==> src/rtl/buf_table_issue_pkg.sv <==
// rtl/buf_table_issue_pkg.sv - shared types and defaults for the buffer table issue block
// Contents: opcode encoding, scratchpad one-hot tags, descriptor layout,
//           default sizing constants, per-channel engine state encoding.
`timescale 1ns/1ps
package buf_table_issue_pkg;

  localparam int BT_NUM_CH        = 3;
  localparam int BUFF_TABLE_DEPTH = 10;
  localparam int BT_ADDR_W        = 16;
  localparam int BT_OP_W          = 5;
  localparam int BT_IMM_W         = 16;

  typedef enum logic [BT_OP_W-1:0] {
    OP_LD_MEM  = 5'd0,
    OP_ST_MEM  = 5'd1,
    OP_RD_BUF  = 5'd2,
    OP_WR_BUF  = 5'd3,
    OP_COMPUTE = 5'd4
  } opcode_e;

  typedef enum logic [2:0] {
    SP_IBUF = 3'b001,
    SP_WBUF = 3'b010,
    SP_OBUF = 3'b100
  } scratchpad_t;

  typedef struct packed {
    opcode_e                opcode;
    logic [2:0]             mem_width;
    logic [BT_IMM_W-1:0]    num_words;
    logic [BT_ADDR_W-1:0]   base;
    logic [BT_IMM_W-1:0]    stride;
  } buf_desc_t;

  typedef enum logic [1:0] {
    ENG_IDLE  = 2'd0,
    ENG_LOAD  = 2'd1,
    ENG_ISSUE = 2'd2
  } eng_state_e;

endpackage

==> src/rtl/buf_table_issue_chan.sv <==
// rtl/buf_table_issue_chan.sv - one channel: descriptor FIFO plus strided address issue engine
// Ports: i_clk/i_rst/i_flush control; i_push + descriptor fields in; o_full;
//        o_req_* / i_req_ready request port; o_occupancy FIFO count; o_busy.
`timescale 1ns/1ps
module buf_chan_engine
  import buf_table_issue_pkg::*;
#(
  parameter int DEPTH  = BUFF_TABLE_DEPTH,
  parameter int ADDR_W = BT_ADDR_W,
  parameter int IMM_W  = BT_IMM_W
) (
  input  logic                         i_clk,
  input  logic                         i_rst,
  input  logic                         i_flush,
  input  logic                         i_push,
  input  logic                         i_push_write,
  input  logic [2:0]                   i_push_width,
  input  logic [IMM_W-1:0]             i_push_num_words,
  input  logic [ADDR_W-1:0]            i_push_base,
  input  logic [IMM_W-1:0]             i_push_stride,
  output logic                         o_full,
  output logic                         o_req_valid,
  input  logic                         i_req_ready,
  output logic [ADDR_W-1:0]            o_req_addr,
  output logic [2:0]                   o_req_width,
  output logic                         o_req_write,
  output logic                         o_req_last,
  output logic [$clog2(DEPTH+1)-1:0]   o_occupancy,
  output logic                         o_busy
);

  localparam int CNT_W = $clog2(DEPTH+1);
  localparam int PTR_W = $clog2(DEPTH);
  // Entry layout, MSB first: write, width, num_words, base, stride
  localparam int ENT_W = 1 + 3 + IMM_W + ADDR_W + IMM_W;

  logic [ENT_W-1:0]  r_mem [DEPTH];
  logic [PTR_W-1:0]  r_wr_ptr;
  logic [PTR_W-1:0]  r_rd_ptr;
  logic [CNT_W-1:0]  r_count;

  eng_state_e        r_state;
  eng_state_e        w_state_nxt;

  logic [ADDR_W-1:0] r_addr;
  logic [IMM_W-1:0]  r_k;
  logic [IMM_W-1:0]  r_nw;
  logic [IMM_W-1:0]  r_stride;
  logic [2:0]        r_width;
  logic              r_write;

  logic [ENT_W-1:0]  w_head;
  logic              w_hs;
  logic              w_pop;
  logic              w_clear;

  assign w_clear     = i_rst | i_flush;
  assign w_head      = r_mem[r_rd_ptr];
  assign o_req_valid = (r_state == ENG_ISSUE);
  assign o_req_last  = o_req_valid & (r_k == r_nw - 1'b1);
  assign o_req_addr  = r_addr;
  assign o_req_width = r_width;
  assign o_req_write = r_write;
  assign w_hs        = o_req_valid & i_req_ready;
  // The head stays in the FIFO until its final word is handshaken.
  assign w_pop       = w_hs & o_req_last;
  assign o_full      = (r_count == CNT_W'(DEPTH));
  assign o_occupancy = r_count;
  assign o_busy      = (r_count != '0) | (r_state != ENG_IDLE);

  function automatic logic [PTR_W-1:0] ptr_inc(input logic [PTR_W-1:0] p);
    return (p == PTR_W'(DEPTH-1)) ? '0 : p + 1'b1;
  endfunction

  always_ff @(posedge i_clk) begin
    if (i_push) begin
      r_mem[r_wr_ptr] <= {i_push_write, i_push_width, i_push_num_words, i_push_base, i_push_stride};
    end
  end

  always_ff @(posedge i_clk) begin
    if (w_clear) begin
      r_wr_ptr <= '0;
      r_rd_ptr <= '0;
      r_count  <= '0;
    end else begin
      if (i_push) r_wr_ptr <= ptr_inc(r_wr_ptr);
      if (w_pop)  r_rd_ptr <= ptr_inc(r_rd_ptr);
      case ({i_push, w_pop})
        2'b10:   r_count <= r_count + 1'b1;
        2'b01:   r_count <= r_count - 1'b1;
        default: r_count <= r_count;
      endcase
    end
  end

  always_ff @(posedge i_clk) begin
    if (w_clear) r_state <= ENG_IDLE;
    else         r_state <= w_state_nxt;
  end

  always_comb begin
    w_state_nxt = r_state;
    case (r_state)
      ENG_IDLE:  if (r_count != '0) w_state_nxt = ENG_LOAD;
      ENG_LOAD:  w_state_nxt = ENG_ISSUE;
      ENG_ISSUE: if (w_pop) w_state_nxt = ENG_IDLE;
      default:   w_state_nxt = ENG_IDLE;
    endcase
  end

  always_ff @(posedge i_clk) begin
    if (w_clear) begin
      r_addr   <= '0;
      r_k      <= '0;
      r_nw     <= '0;
      r_stride <= '0;
      r_width  <= '0;
      r_write  <= 1'b0;
    end else if (r_state == ENG_LOAD) begin
      r_stride <= w_head[0 +: IMM_W];
      r_addr   <= w_head[IMM_W +: ADDR_W];
      r_nw     <= w_head[IMM_W+ADDR_W +: IMM_W];
      r_width  <= w_head[2*IMM_W+ADDR_W +: 3];
      r_write  <= w_head[ENT_W-1];
      r_k      <= '0;
    end else if (w_hs) begin
      // Stride is zero-extended; the sum wraps modulo 2^ADDR_W.
      r_addr <= r_addr + ADDR_W'(r_stride);
      r_k    <= r_k + 1'b1;
    end
  end

endmodule

==> src/rtl/buf_table_issue.sv <==
// rtl/buf_table_issue.sv - multi-channel buffer table: descriptor acceptance/reject and channel fan-out
// Ports: CLK, RST (sync, active high), flush; in_* descriptor handshake with in_err;
//        per-channel req_valid/req_ready/req_addr/req_width/req_write/req_last; occupancy; busy.
`timescale 1ns/1ps
module buf_table_issue
  import buf_table_issue_pkg::*;
#(
  parameter int NUM_CH = BT_NUM_CH,
  parameter int DEPTH  = BUFF_TABLE_DEPTH,
  parameter int ADDR_W = BT_ADDR_W,
  parameter int OP_W   = BT_OP_W,
  parameter int IMM_W  = BT_IMM_W
) (
  input  logic                                 CLK,
  input  logic                                 RST,
  input  logic                                 flush,
  input  logic                                 in_valid,
  output logic                                 in_ready,
  input  logic [NUM_CH-1:0]                    in_chan,
  input  logic [OP_W-1:0]                      in_opcode,
  input  logic [2:0]                           in_mem_width,
  input  logic [IMM_W-1:0]                     in_num_words,
  input  logic [ADDR_W-1:0]                    in_base,
  input  logic [IMM_W-1:0]                     in_stride,
  output logic                                 in_err,
  output logic [NUM_CH-1:0]                    req_valid,
  input  logic [NUM_CH-1:0]                    req_ready,
  output logic [NUM_CH*ADDR_W-1:0]             req_addr,
  output logic [NUM_CH*3-1:0]                  req_width,
  output logic [NUM_CH-1:0]                    req_write,
  output logic [NUM_CH-1:0]                    req_last,
  output logic [NUM_CH*$clog2(DEPTH+1)-1:0]    occupancy,
  output logic                                 busy
);

  localparam int CNT_W = $clog2(DEPTH+1);

  logic              w_onehot;
  logic              w_op_ok;
  logic              w_reject;
  logic              w_sel_full;
  logic              w_push_ok;
  logic              w_is_write;
  logic [NUM_CH-1:0] w_full;
  logic [NUM_CH-1:0] w_busy;
  logic              r_err;

  assign w_onehot   = (in_chan != '0) && ((in_chan & (in_chan - 1'b1)) == '0);
  assign w_op_ok    = (in_opcode == OP_W'(OP_LD_MEM)) || (in_opcode == OP_W'(OP_ST_MEM)) ||
                      (in_opcode == OP_W'(OP_RD_BUF)) || (in_opcode == OP_W'(OP_WR_BUF));
  assign w_is_write = (in_opcode == OP_W'(OP_ST_MEM)) || (in_opcode == OP_W'(OP_WR_BUF));
  assign w_reject   = in_valid & ~RST & ~flush & (~w_onehot | ~w_op_ok | (in_num_words == '0));
  assign w_sel_full = |(in_chan & w_full);
  // Malformed descriptors are swallowed (ready forced) so the decoder never stalls on them.
  assign in_ready   = ~RST & ~flush & ((w_onehot & ~w_sel_full) | w_reject);
  assign w_push_ok  = in_valid & in_ready & ~w_reject;
  assign in_err     = r_err;
  assign busy       = |w_busy;

  always_ff @(posedge CLK) begin
    if (RST) r_err <= 1'b0;
    else     r_err <= w_reject;
  end

  for (genvar c = 0; c < NUM_CH; c++) begin : g_ch
    buf_chan_engine #(
      .DEPTH  (DEPTH),
      .ADDR_W (ADDR_W),
      .IMM_W  (IMM_W)
    ) u_eng (
      .i_clk            (CLK),
      .i_rst            (RST),
      .i_flush          (flush),
      .i_push           (w_push_ok & in_chan[c]),
      .i_push_write     (w_is_write),
      .i_push_width     (in_mem_width),
      .i_push_num_words (in_num_words),
      .i_push_base      (in_base),
      .i_push_stride    (in_stride),
      .o_full           (w_full[c]),
      .o_req_valid      (req_valid[c]),
      .i_req_ready      (req_ready[c]),
      .o_req_addr       (req_addr[c*ADDR_W +: ADDR_W]),
      .o_req_width      (req_width[c*3 +: 3]),
      .o_req_write      (req_write[c]),
      .o_req_last       (req_last[c]),
      .o_occupancy      (occupancy[c*CNT_W +: CNT_W]),
      .o_busy           (w_busy[c])
    );
  end

endmodule

==> config.mk <==
export PLATFORM = ihp-sg13g2
export DESIGN_NAME = buf_table_issue
export DESIGN_NICKNAME = d
export VERILOG_FILES = /design/src/rtl/buf_table_issue_pkg.sv /design/src/rtl/buf_table_issue_chan.sv /design/src/rtl/buf_table_issue.sv
export SDC_FILE = /design/constraint.sdc
export NUM_CORES = 2
export LEC_CHECK = 0
export BUFFER_PORTS_ARGS = -buffer_cell sg13g2_buf_2
export CELL_PAD_IN_SITES_DETAIL_PLACEMENT = 2
export CELL_PAD_IN_SITES_GLOBAL_PLACEMENT = 2
export CORE_MARGIN = 22
export CORE_UTILIZATION = 51
export DETAILED_ROUTE_END_ITERATION = 8
export HOLD_SLACK_MARGIN = 0.03
export PLACE_DENSITY = 0.93
export SYNTH_ARGS = -nofsm -noshare
export SYNTH_HDL_FRONTEND = slang
export SYNTH_SLANG_ARGS = --single-unit
==> constraint.sdc <==
create_clock -name CLK -period 5.8 [get_ports CLK]
set_input_delay 0 -clock CLK [delete_from_list [all_inputs] [get_ports CLK]]
set_output_delay 0 -clock CLK [all_outputs]
set_load 0.005 [all_outputs]
Yosys cells after proc, flatten, opt, wreduce, memory -nomap -nowiden
Memories as Yosys holds them, arrays and structs flattened. A register that Yosys moved wholly into a read port is not among the register bits.
Cells that the tools add are included.
Operators by class
  reductions and logical operators: 32
  $add $sub $neg: 22
  bitwise gates (word level): 35
  eq/ne operators: 33
  multiplexer cells: 36
Operators with widths (count)
  $mux W16: 6
  $add A16 B1 Y16 const B: 3
  $add A16 B16 Y16: 3
  $eq A16 B16 Y1: 3
  $mux W4: 12
  $sub A16 B1 Y16 const B: 3
  $add A4 B1 Y4 const B: 9
  $eq A4 B4 Y1 const B: 9
  $pmux W4 S2: 3
  $and A1 B1 Y1: 20
  $pmux W2 S3: 3
  $reduce_bool A2 Y1: 9
  $logic_not A16 Y1: 1
  $eq A2 B1 Y1 const B: 6
  $eq A2 B2 Y1 const B: 6
  $mux W2: 6
  $reduce_bool A4 Y1: 3
  $sub A4 B1 Y4 const B: 3
  $eq A5 B2 Y1 const B: 2
  $or A1 B1 Y1: 7
  $and A3 B3 Y3: 2
  $logic_not A2 Y1: 3
  $mux W1: 6
  $ne A2 B1 Y1 const B: 3
  other kinds (12): 27
Storage, ports and cells
  logic and storage cells: 192
  input port bits: 66
  bits in registers: 247
  memory bits (writable): 1560
  memories kept: 3
Memory list
  g_ch[0].u_eng.r_mem: words 10, bits a word 52, rd ports 1, clocked after memory_dff 1, wr ports 1, line buf_table_issue_chan.sv:37  | logic [ENT_W-1:0] r_mem [DEPTH];
  g_ch[1].u_eng.r_mem: words 10, bits a word 52, rd ports 1, clocked after memory_dff 1, wr ports 1, line buf_table_issue_chan.sv:37
  g_ch[2].u_eng.r_mem: words 10, bits a word 52, rd ports 1, clocked after memory_dff 1, wr ports 1, line buf_table_issue_chan.sv:37

Longest topological paths before layout
  depth in word-level cells: 15
  mapped depth: 18
  mapped depth without buffers: 11

By module
A second synthesis with hierarchy kept.
Unflattened totals
  cell total of the unflattened synthesis: 6767
  area total of the unflattened synthesis: 158466.8 µm²
By module, submodules not included
  buf_chan_engine at g_ch[1].u_eng: seq. area each 29687.2 µm², cells each 2285, area an instance 53090.7 µm², times used 1
  buf_chan_engine at g_ch[0].u_eng: seq. area each 29687.2 µm², cells each 2232, area an instance 52617.4 µm², times used 1
  buf_chan_engine at g_ch[2].u_eng: seq. area each 29687.2 µm², cells each 2219, area an instance 52419.5 µm², times used 1
  buf_table_issue: seq. area each 49.0 µm², cells each 31, area an instance 339.3 µm², times used 1

Least setup slack after synthesis
Ideal clock, no wire load.
  path kind: reg-to-reg
  start point: register g_ch[1].u_eng.r_state[1]
  end point: register g_ch[1].u_eng.r_k[15]
  arrival time: 1976 ps
  library setup time: 120 ps
  path slack: 3704 ps
  cell stages (with the launch flop): 18
  path through: dfrbpq_1 buf_8 nor2b_2 buf_8 and2_2 buf_8 and4_1 buf_8 and3_2 buf_8 and4_1 buf_8 nand3_1 nor2_2 nand4_1 or2_1 xor2_1 nor2_2
Between the ends
  word-level cells in the longest chain between the ends: 2
  elaborated cells on any way between the ends: 4
RTL lines
  start: declaration: line buf_table_issue_chan.sv:42  | eng_state_e r_state;
  start signal: assignment: line buf_table_issue_chan.sv:99  | else r_state <= w_state_nxt;
  $eq A2 B2 Y1: line buf_table_issue_chan.sv:59  | assign o_req_valid = (r_state == ENG_ISSUE);
  via g_ch[1].u_eng.o_req_valid: line buf_table_issue_chan.sv:22  | output logic o_req_valid,
  $and A1 B1 Y1: line buf_table_issue_chan.sv:64  | assign w_hs = o_req_valid & i_req_ready;
  end signal: assignment: line buf_table_issue_chan.sv:130  | r_k <= r_k + 1'b1;
  end: declaration: line buf_table_issue_chan.sv:46  | logic [IMM_W-1:0] r_k;
The timed path passes the listed nets, and every way through them passes these cells.
A chain may end at the register's enable or synchronous reset.

Final worst setup path
  start point: input port in_num_words[7]
  end point: memory g_ch[2].u_eng.r_mem[2][44] in the netlist's numbering
Between the ends
  word-level cells in the longest chain between the ends: 10
  elaborated cells on any way between the ends: 11
RTL lines
  start: declaration: line buf_table_issue.sv:22  | input logic [IMM_W-1:0] in_num_words,
  $logic_not A16 Y1 *: line buf_table_issue.sv:52  | assign w_reject = in_valid & ~RST & ~flush & (~w_onehot | ~w_op_ok | (in_num_words == '0));
  $or A1 B1 Y1 *: line buf_table_issue.sv:52
  $and A1 B1 Y1 *: line buf_table_issue.sv:52
  $or A1 B1 Y1: line buf_table_issue.sv:55  | assign in_ready = ~RST & ~flush & ((w_onehot & ~w_sel_full) | w_reject);
  $and A1 B1 Y1: line buf_table_issue.sv:55
  $and A1 B1 Y1: line buf_table_issue.sv:56  | assign w_push_ok = in_valid & in_ready & ~w_reject;
  $and A1 B1 Y1 *: line buf_table_issue.sv:56
  $and A1 B1 Y1 *: line buf_table_issue.sv:74  | .i_push (w_push_ok & in_chan[c]),
  $mux W1 *: line buf_table_issue_chan.sv:76  | if (i_push) begin
  $mux W1 (implied by the code) *: line buf_table_issue_chan.sv:77  | r_mem[r_wr_ptr] <= {i_push_write, i_push_width, i_push_num_words, i_push_base, i_push_stride};
  end: declaration: line buf_table_issue_chan.sv:37
Mark *: on every way between the ends. The rest lies on a longest branch, timed or not.

==> flow_summary_export.csv <==
group,metric,value,unit
run_status,outcome,"complete, but fails checks",
run_status,violations,"max-fanout violations",
critical_path,critPathSlowestCell,"nor4_1",
final_layout,fin_nets,9037,
grt,grt_pass1_wl,692,mm
critical_path,cp.required,6130,ps
logic_synthesis,synth_flop_cell,"dfrbpq_1",
hold_path,hold_depth,3,
critical_path,crit_chain,"dlygate4sd3_1 -> dlygate4sd3_1 -> buf_2 -> nor4_1 -> nand4_1 -> nand3_1 -> nor3_2 -> and2_1 -> nand2_1 -> nor4_1 -> buf_4 -> buf_2 -> mux2_1",
timing,fin_skew,19.0,ps
critical_path,crit_path_end_kind,"flop",
timing,period_share,69.1,%
logic_synthesis,synth.distinct_cells,40,
clock_network,h-tree-depth,6,
floorplanning,start_util,51.2,%
critical_path,reg2reg_depth,10,
timing,drv_fanout,1,
detailed_routing,wirelength,498,mm
floorplanning,die_h,601,µm
grt,grtUsageTotal,17.2,%
grt,grt_overflow,0,
detailed_routing,drt-pass1-iter-count,5,
timing,maxSlewHeadroom,37.0,%
timing,fin_setup_tns,0,ps
power_and_ir_drop,peakVddDrop,4.60,mV
grt,antenna_found_initial,5,
placed_design,post-place-ws,1770,ps
critical_path,timing.rr.start,"g_ch[2].u_eng.o_occupancy[2]",
timing,fin_crit,4000,ps
timing,fmax,250,MHz
power_and_ir_drop,p_per_area,164,nW/µm²
final_layout,area_delta_synth_final,18.6,%
clock_network,cts_root_buf,"buf_16",
clock_network,clk_latency,470,ps
final_layout,final_cell_mix,"dfrbpq_1, tiehi, mux2_1",
critical_path,start_kind,"input port",
timing,slew_viol_final,0,
clock_network,post-cts-setup-buffers,0,
grt,first_global_vias,68300,
timing,final-setup-viol-count,0,
logic_synthesis,synth_cells,6682,
floorplanning,io_pins,147,
hold_path,hold_path_startpoint,"in_stride[15]",
hold_path,holdCritPathClass,"input port to flop",
clock_network,cts.sinks,1819,
placed_design,dp_hpwl,273,mm
grt,grt_max_degree,17,
logic_synthesis,netlist_area,158000,µm²
power_and_ir_drop,p_leak,8780,nW
detailed_routing,num_vias,67200,
critical_path,path_class,"input port to flop",
floorplanning,fp-row-count,147,
logic_synthesis,ys_ff_latch,1819,
timing,rsz0062_at_grt,"no",
floorplanning,core_area,309000,µm²
detailed_routing,ant_nets,0,
critical_path,crit_family,"simple AND/OR/NAND/NOR gates",
timing,hold_ws,182,ps
critical_path,cp_num_buf_inv,5,
clock_network,cts_tree,"built",
critical_path,r2r-end,"g_ch[2].u_eng.r_mem[2][44]",
floorplanning,fp.dieW,601,µm
critical_path,critPathMaxStageDelay,1030,ps
detailed_routing,wl_per_cell,55.3,µm
clock_network,cts.clk_slew.worst_paths,30,ps
flow_run,drv_cap,0,
floorplanning,die_area,362000,µm²
logic_synthesis,ys_warn_count,1,
hold_path,hold_path_end,"g_ch[1].u_eng.r_mem[3][15]",
timing,setup_slack,1800,ps
logic_synthesis,syn_avg_cell_area,23.7,µm²
critical_path,worstPathArrival,4330,ps
final_layout,drive_gt1_share,6.02,%
logic_synthesis,ys_seq_area_share,56.3,%
detailed_routing,drcViolationCount,0,
timing,worstMarginPinSlew,1580,ps
timing,hold_viol,0,
detailed_routing,via_per_inst,7.46,
placed_design,place.gp.congestion,0.474,
critical_path,r2r_setup_slack,1830,ps
placed_design,io_buffers,145,
floorplanning,tapCellCount,0,
detailed_routing,drtIter0Drc,6109,
clock_network,clk_path_buf_depth,4,
critical_path,worstPathMaxFanout,8,
clock_network,cts_inserted_buffers,309,
## routing by layer
| metal | wire (µm) | track usage [%] |
|---|---|---|
| Metal2 | 289000 | 48.3 |
| Metal3 | 171000 | 20.8 |
| Metal4 | 38400 | 2.69 |
| Metal5 | 146 | 0 |
## per-stage QoR
stage / utilization (%) / power [W] / std cells / cell area (µm²)
after floorplan: - / 0.0175 / 8500 / 172000
after global placement: 55.4 / 0.0176 / 8594 / 171000
after detailed placement: 55.4 / 0.0176 / 8594 / 171000
after CTS: 60.7 / 0.0303 / 8995 / 188000
after global routing: 60.7 / 0.0312 / 9001 / 188000
final: 60.7 / 0.0308 / 9002 / 188000
## logic make-up after synthesis
kind of cell / share of synthesized area [%]
compound gates: 2.89
other cells: 0.00458
flops: 56.3
buf+inv: 4.61
mux: 27.6
xor+xnor: 1.69
simple gates: 6.94
## worst reg2reg max path, stage delays in order, from the launching register on
cell,delay (ps)
dfrbpq_1,270
inv_1,90
nand4_1,190
nand4_1,250
nor3_2,490
and2_1,370
nand2_1,200
nor4_1,1030
buf_4,450
buf_2,250
mux2_1,240
## worst max path at each step
stage / start / end / slack, ps / depth (start not counted)
finish: in_num_words[7] / g_ch[2].u_eng.r_mem[2][44] / 1800 / 13
global route: g_ch[2].u_eng.o_occupancy[1] / g_ch[0].u_eng.r_mem[3][49] / 1650 / 10
CTS: g_ch[0].u_eng.o_occupancy[2] / g_ch[0].u_eng.r_mem[3][49] / 1960 / 10
detailed placement: in_opcode[2] / g_ch[0].u_eng.r_mem[3][48] / 1770 / 10
global placement: in_opcode[2] / g_ch[0].u_eng.r_mem[3][47] / 2060 / 10
floorplan: g_ch[1].u_eng.r_state[1] / g_ch[1].u_eng.r_k[15] / 3700 / 17
## cells in the mapped netlist (5+ instances only)
cell / n / area [µm²]
nor2_2: 7 / 76.2
o21ai_1: 229 / 2080
a221oi_1: 18 / 261
buf_1: 571 / 4140
nor2_1: 439 / 3190
or3_1: 14 / 178
nor3_1: 44 / 399
mux4_1: 337 / 12800
nand2_2: 5 / 54.4
buf_4: 83 / 1200
nor4_2: 6 / 131
xor2_1: 66 / 958
or4_1: 9 / 131
or2_1: 16 / 145
buf_2: 154 / 1400
nand3b_1: 12 / 152
mux2_1: 1702 / 30900
and3_1: 13 / 165
nor4_1: 32 / 348
nand4_1: 33 / 359
a21o_1: 9 / 114
nand3_1: 167 / 1520
nor3_2: 10 / 163
inv_1: 41 / 223
nand2b_1: 152 / 1380
a21oi_1: 207 / 1880
nor2b_1: 31 / 281
xnor2_1: 118 / 1710
dfrbpq_1: 1819 / 89100
and2_1: 33 / 299
and4_1: 7 / 102
a22oi_1: 19 / 206
nand2_1: 256 / 1860
buf_8: 14 / 330
## registers in the layout (all words and copies together), names as in the netlist, named ones only
name	flops
g_ch.u_eng.r_rd_ptr	12
g_ch.u_eng.o_req_width	9
g_ch.u_eng.r_wr_ptr	12
g_ch.u_eng.r_nw	48
g_ch.u_eng.o_req_write	3
g_ch.u_eng.o_occupancy	12
g_ch.u_eng.r_mem	1560
g_ch.u_eng.r_state	6
g_ch.u_eng.r_stride	48
g_ch.u_eng.r_k	48
g_ch.u_eng.o_req_addr	48
in_err	1
## area by class of cell
type                            instances  area [µm²]
Fill cell                           15700      121000
Sequential cell                      1819       89100
Multi-Input combinational cell       3999       62000
Clock buffer                          338       15300
Tie cell                             1819       13200
Timing Repair Buffer                  982        8050
Inverter                               41         223
Antenna cell                            4        21.8
## report_power, final
part           internal [W]  switching, W
clock               0.00849       0.00465
sequential           0.0170     0.0000177
combinational      0.000124      0.000491
## what timing repair did
action | 4_1_cts | 5_1_grt
gates resized for setup | 0 | 0
hold buffers | 63 | 3
hold endpoints to repair | 843 | 4
Power figures use the tool's default switching activity.
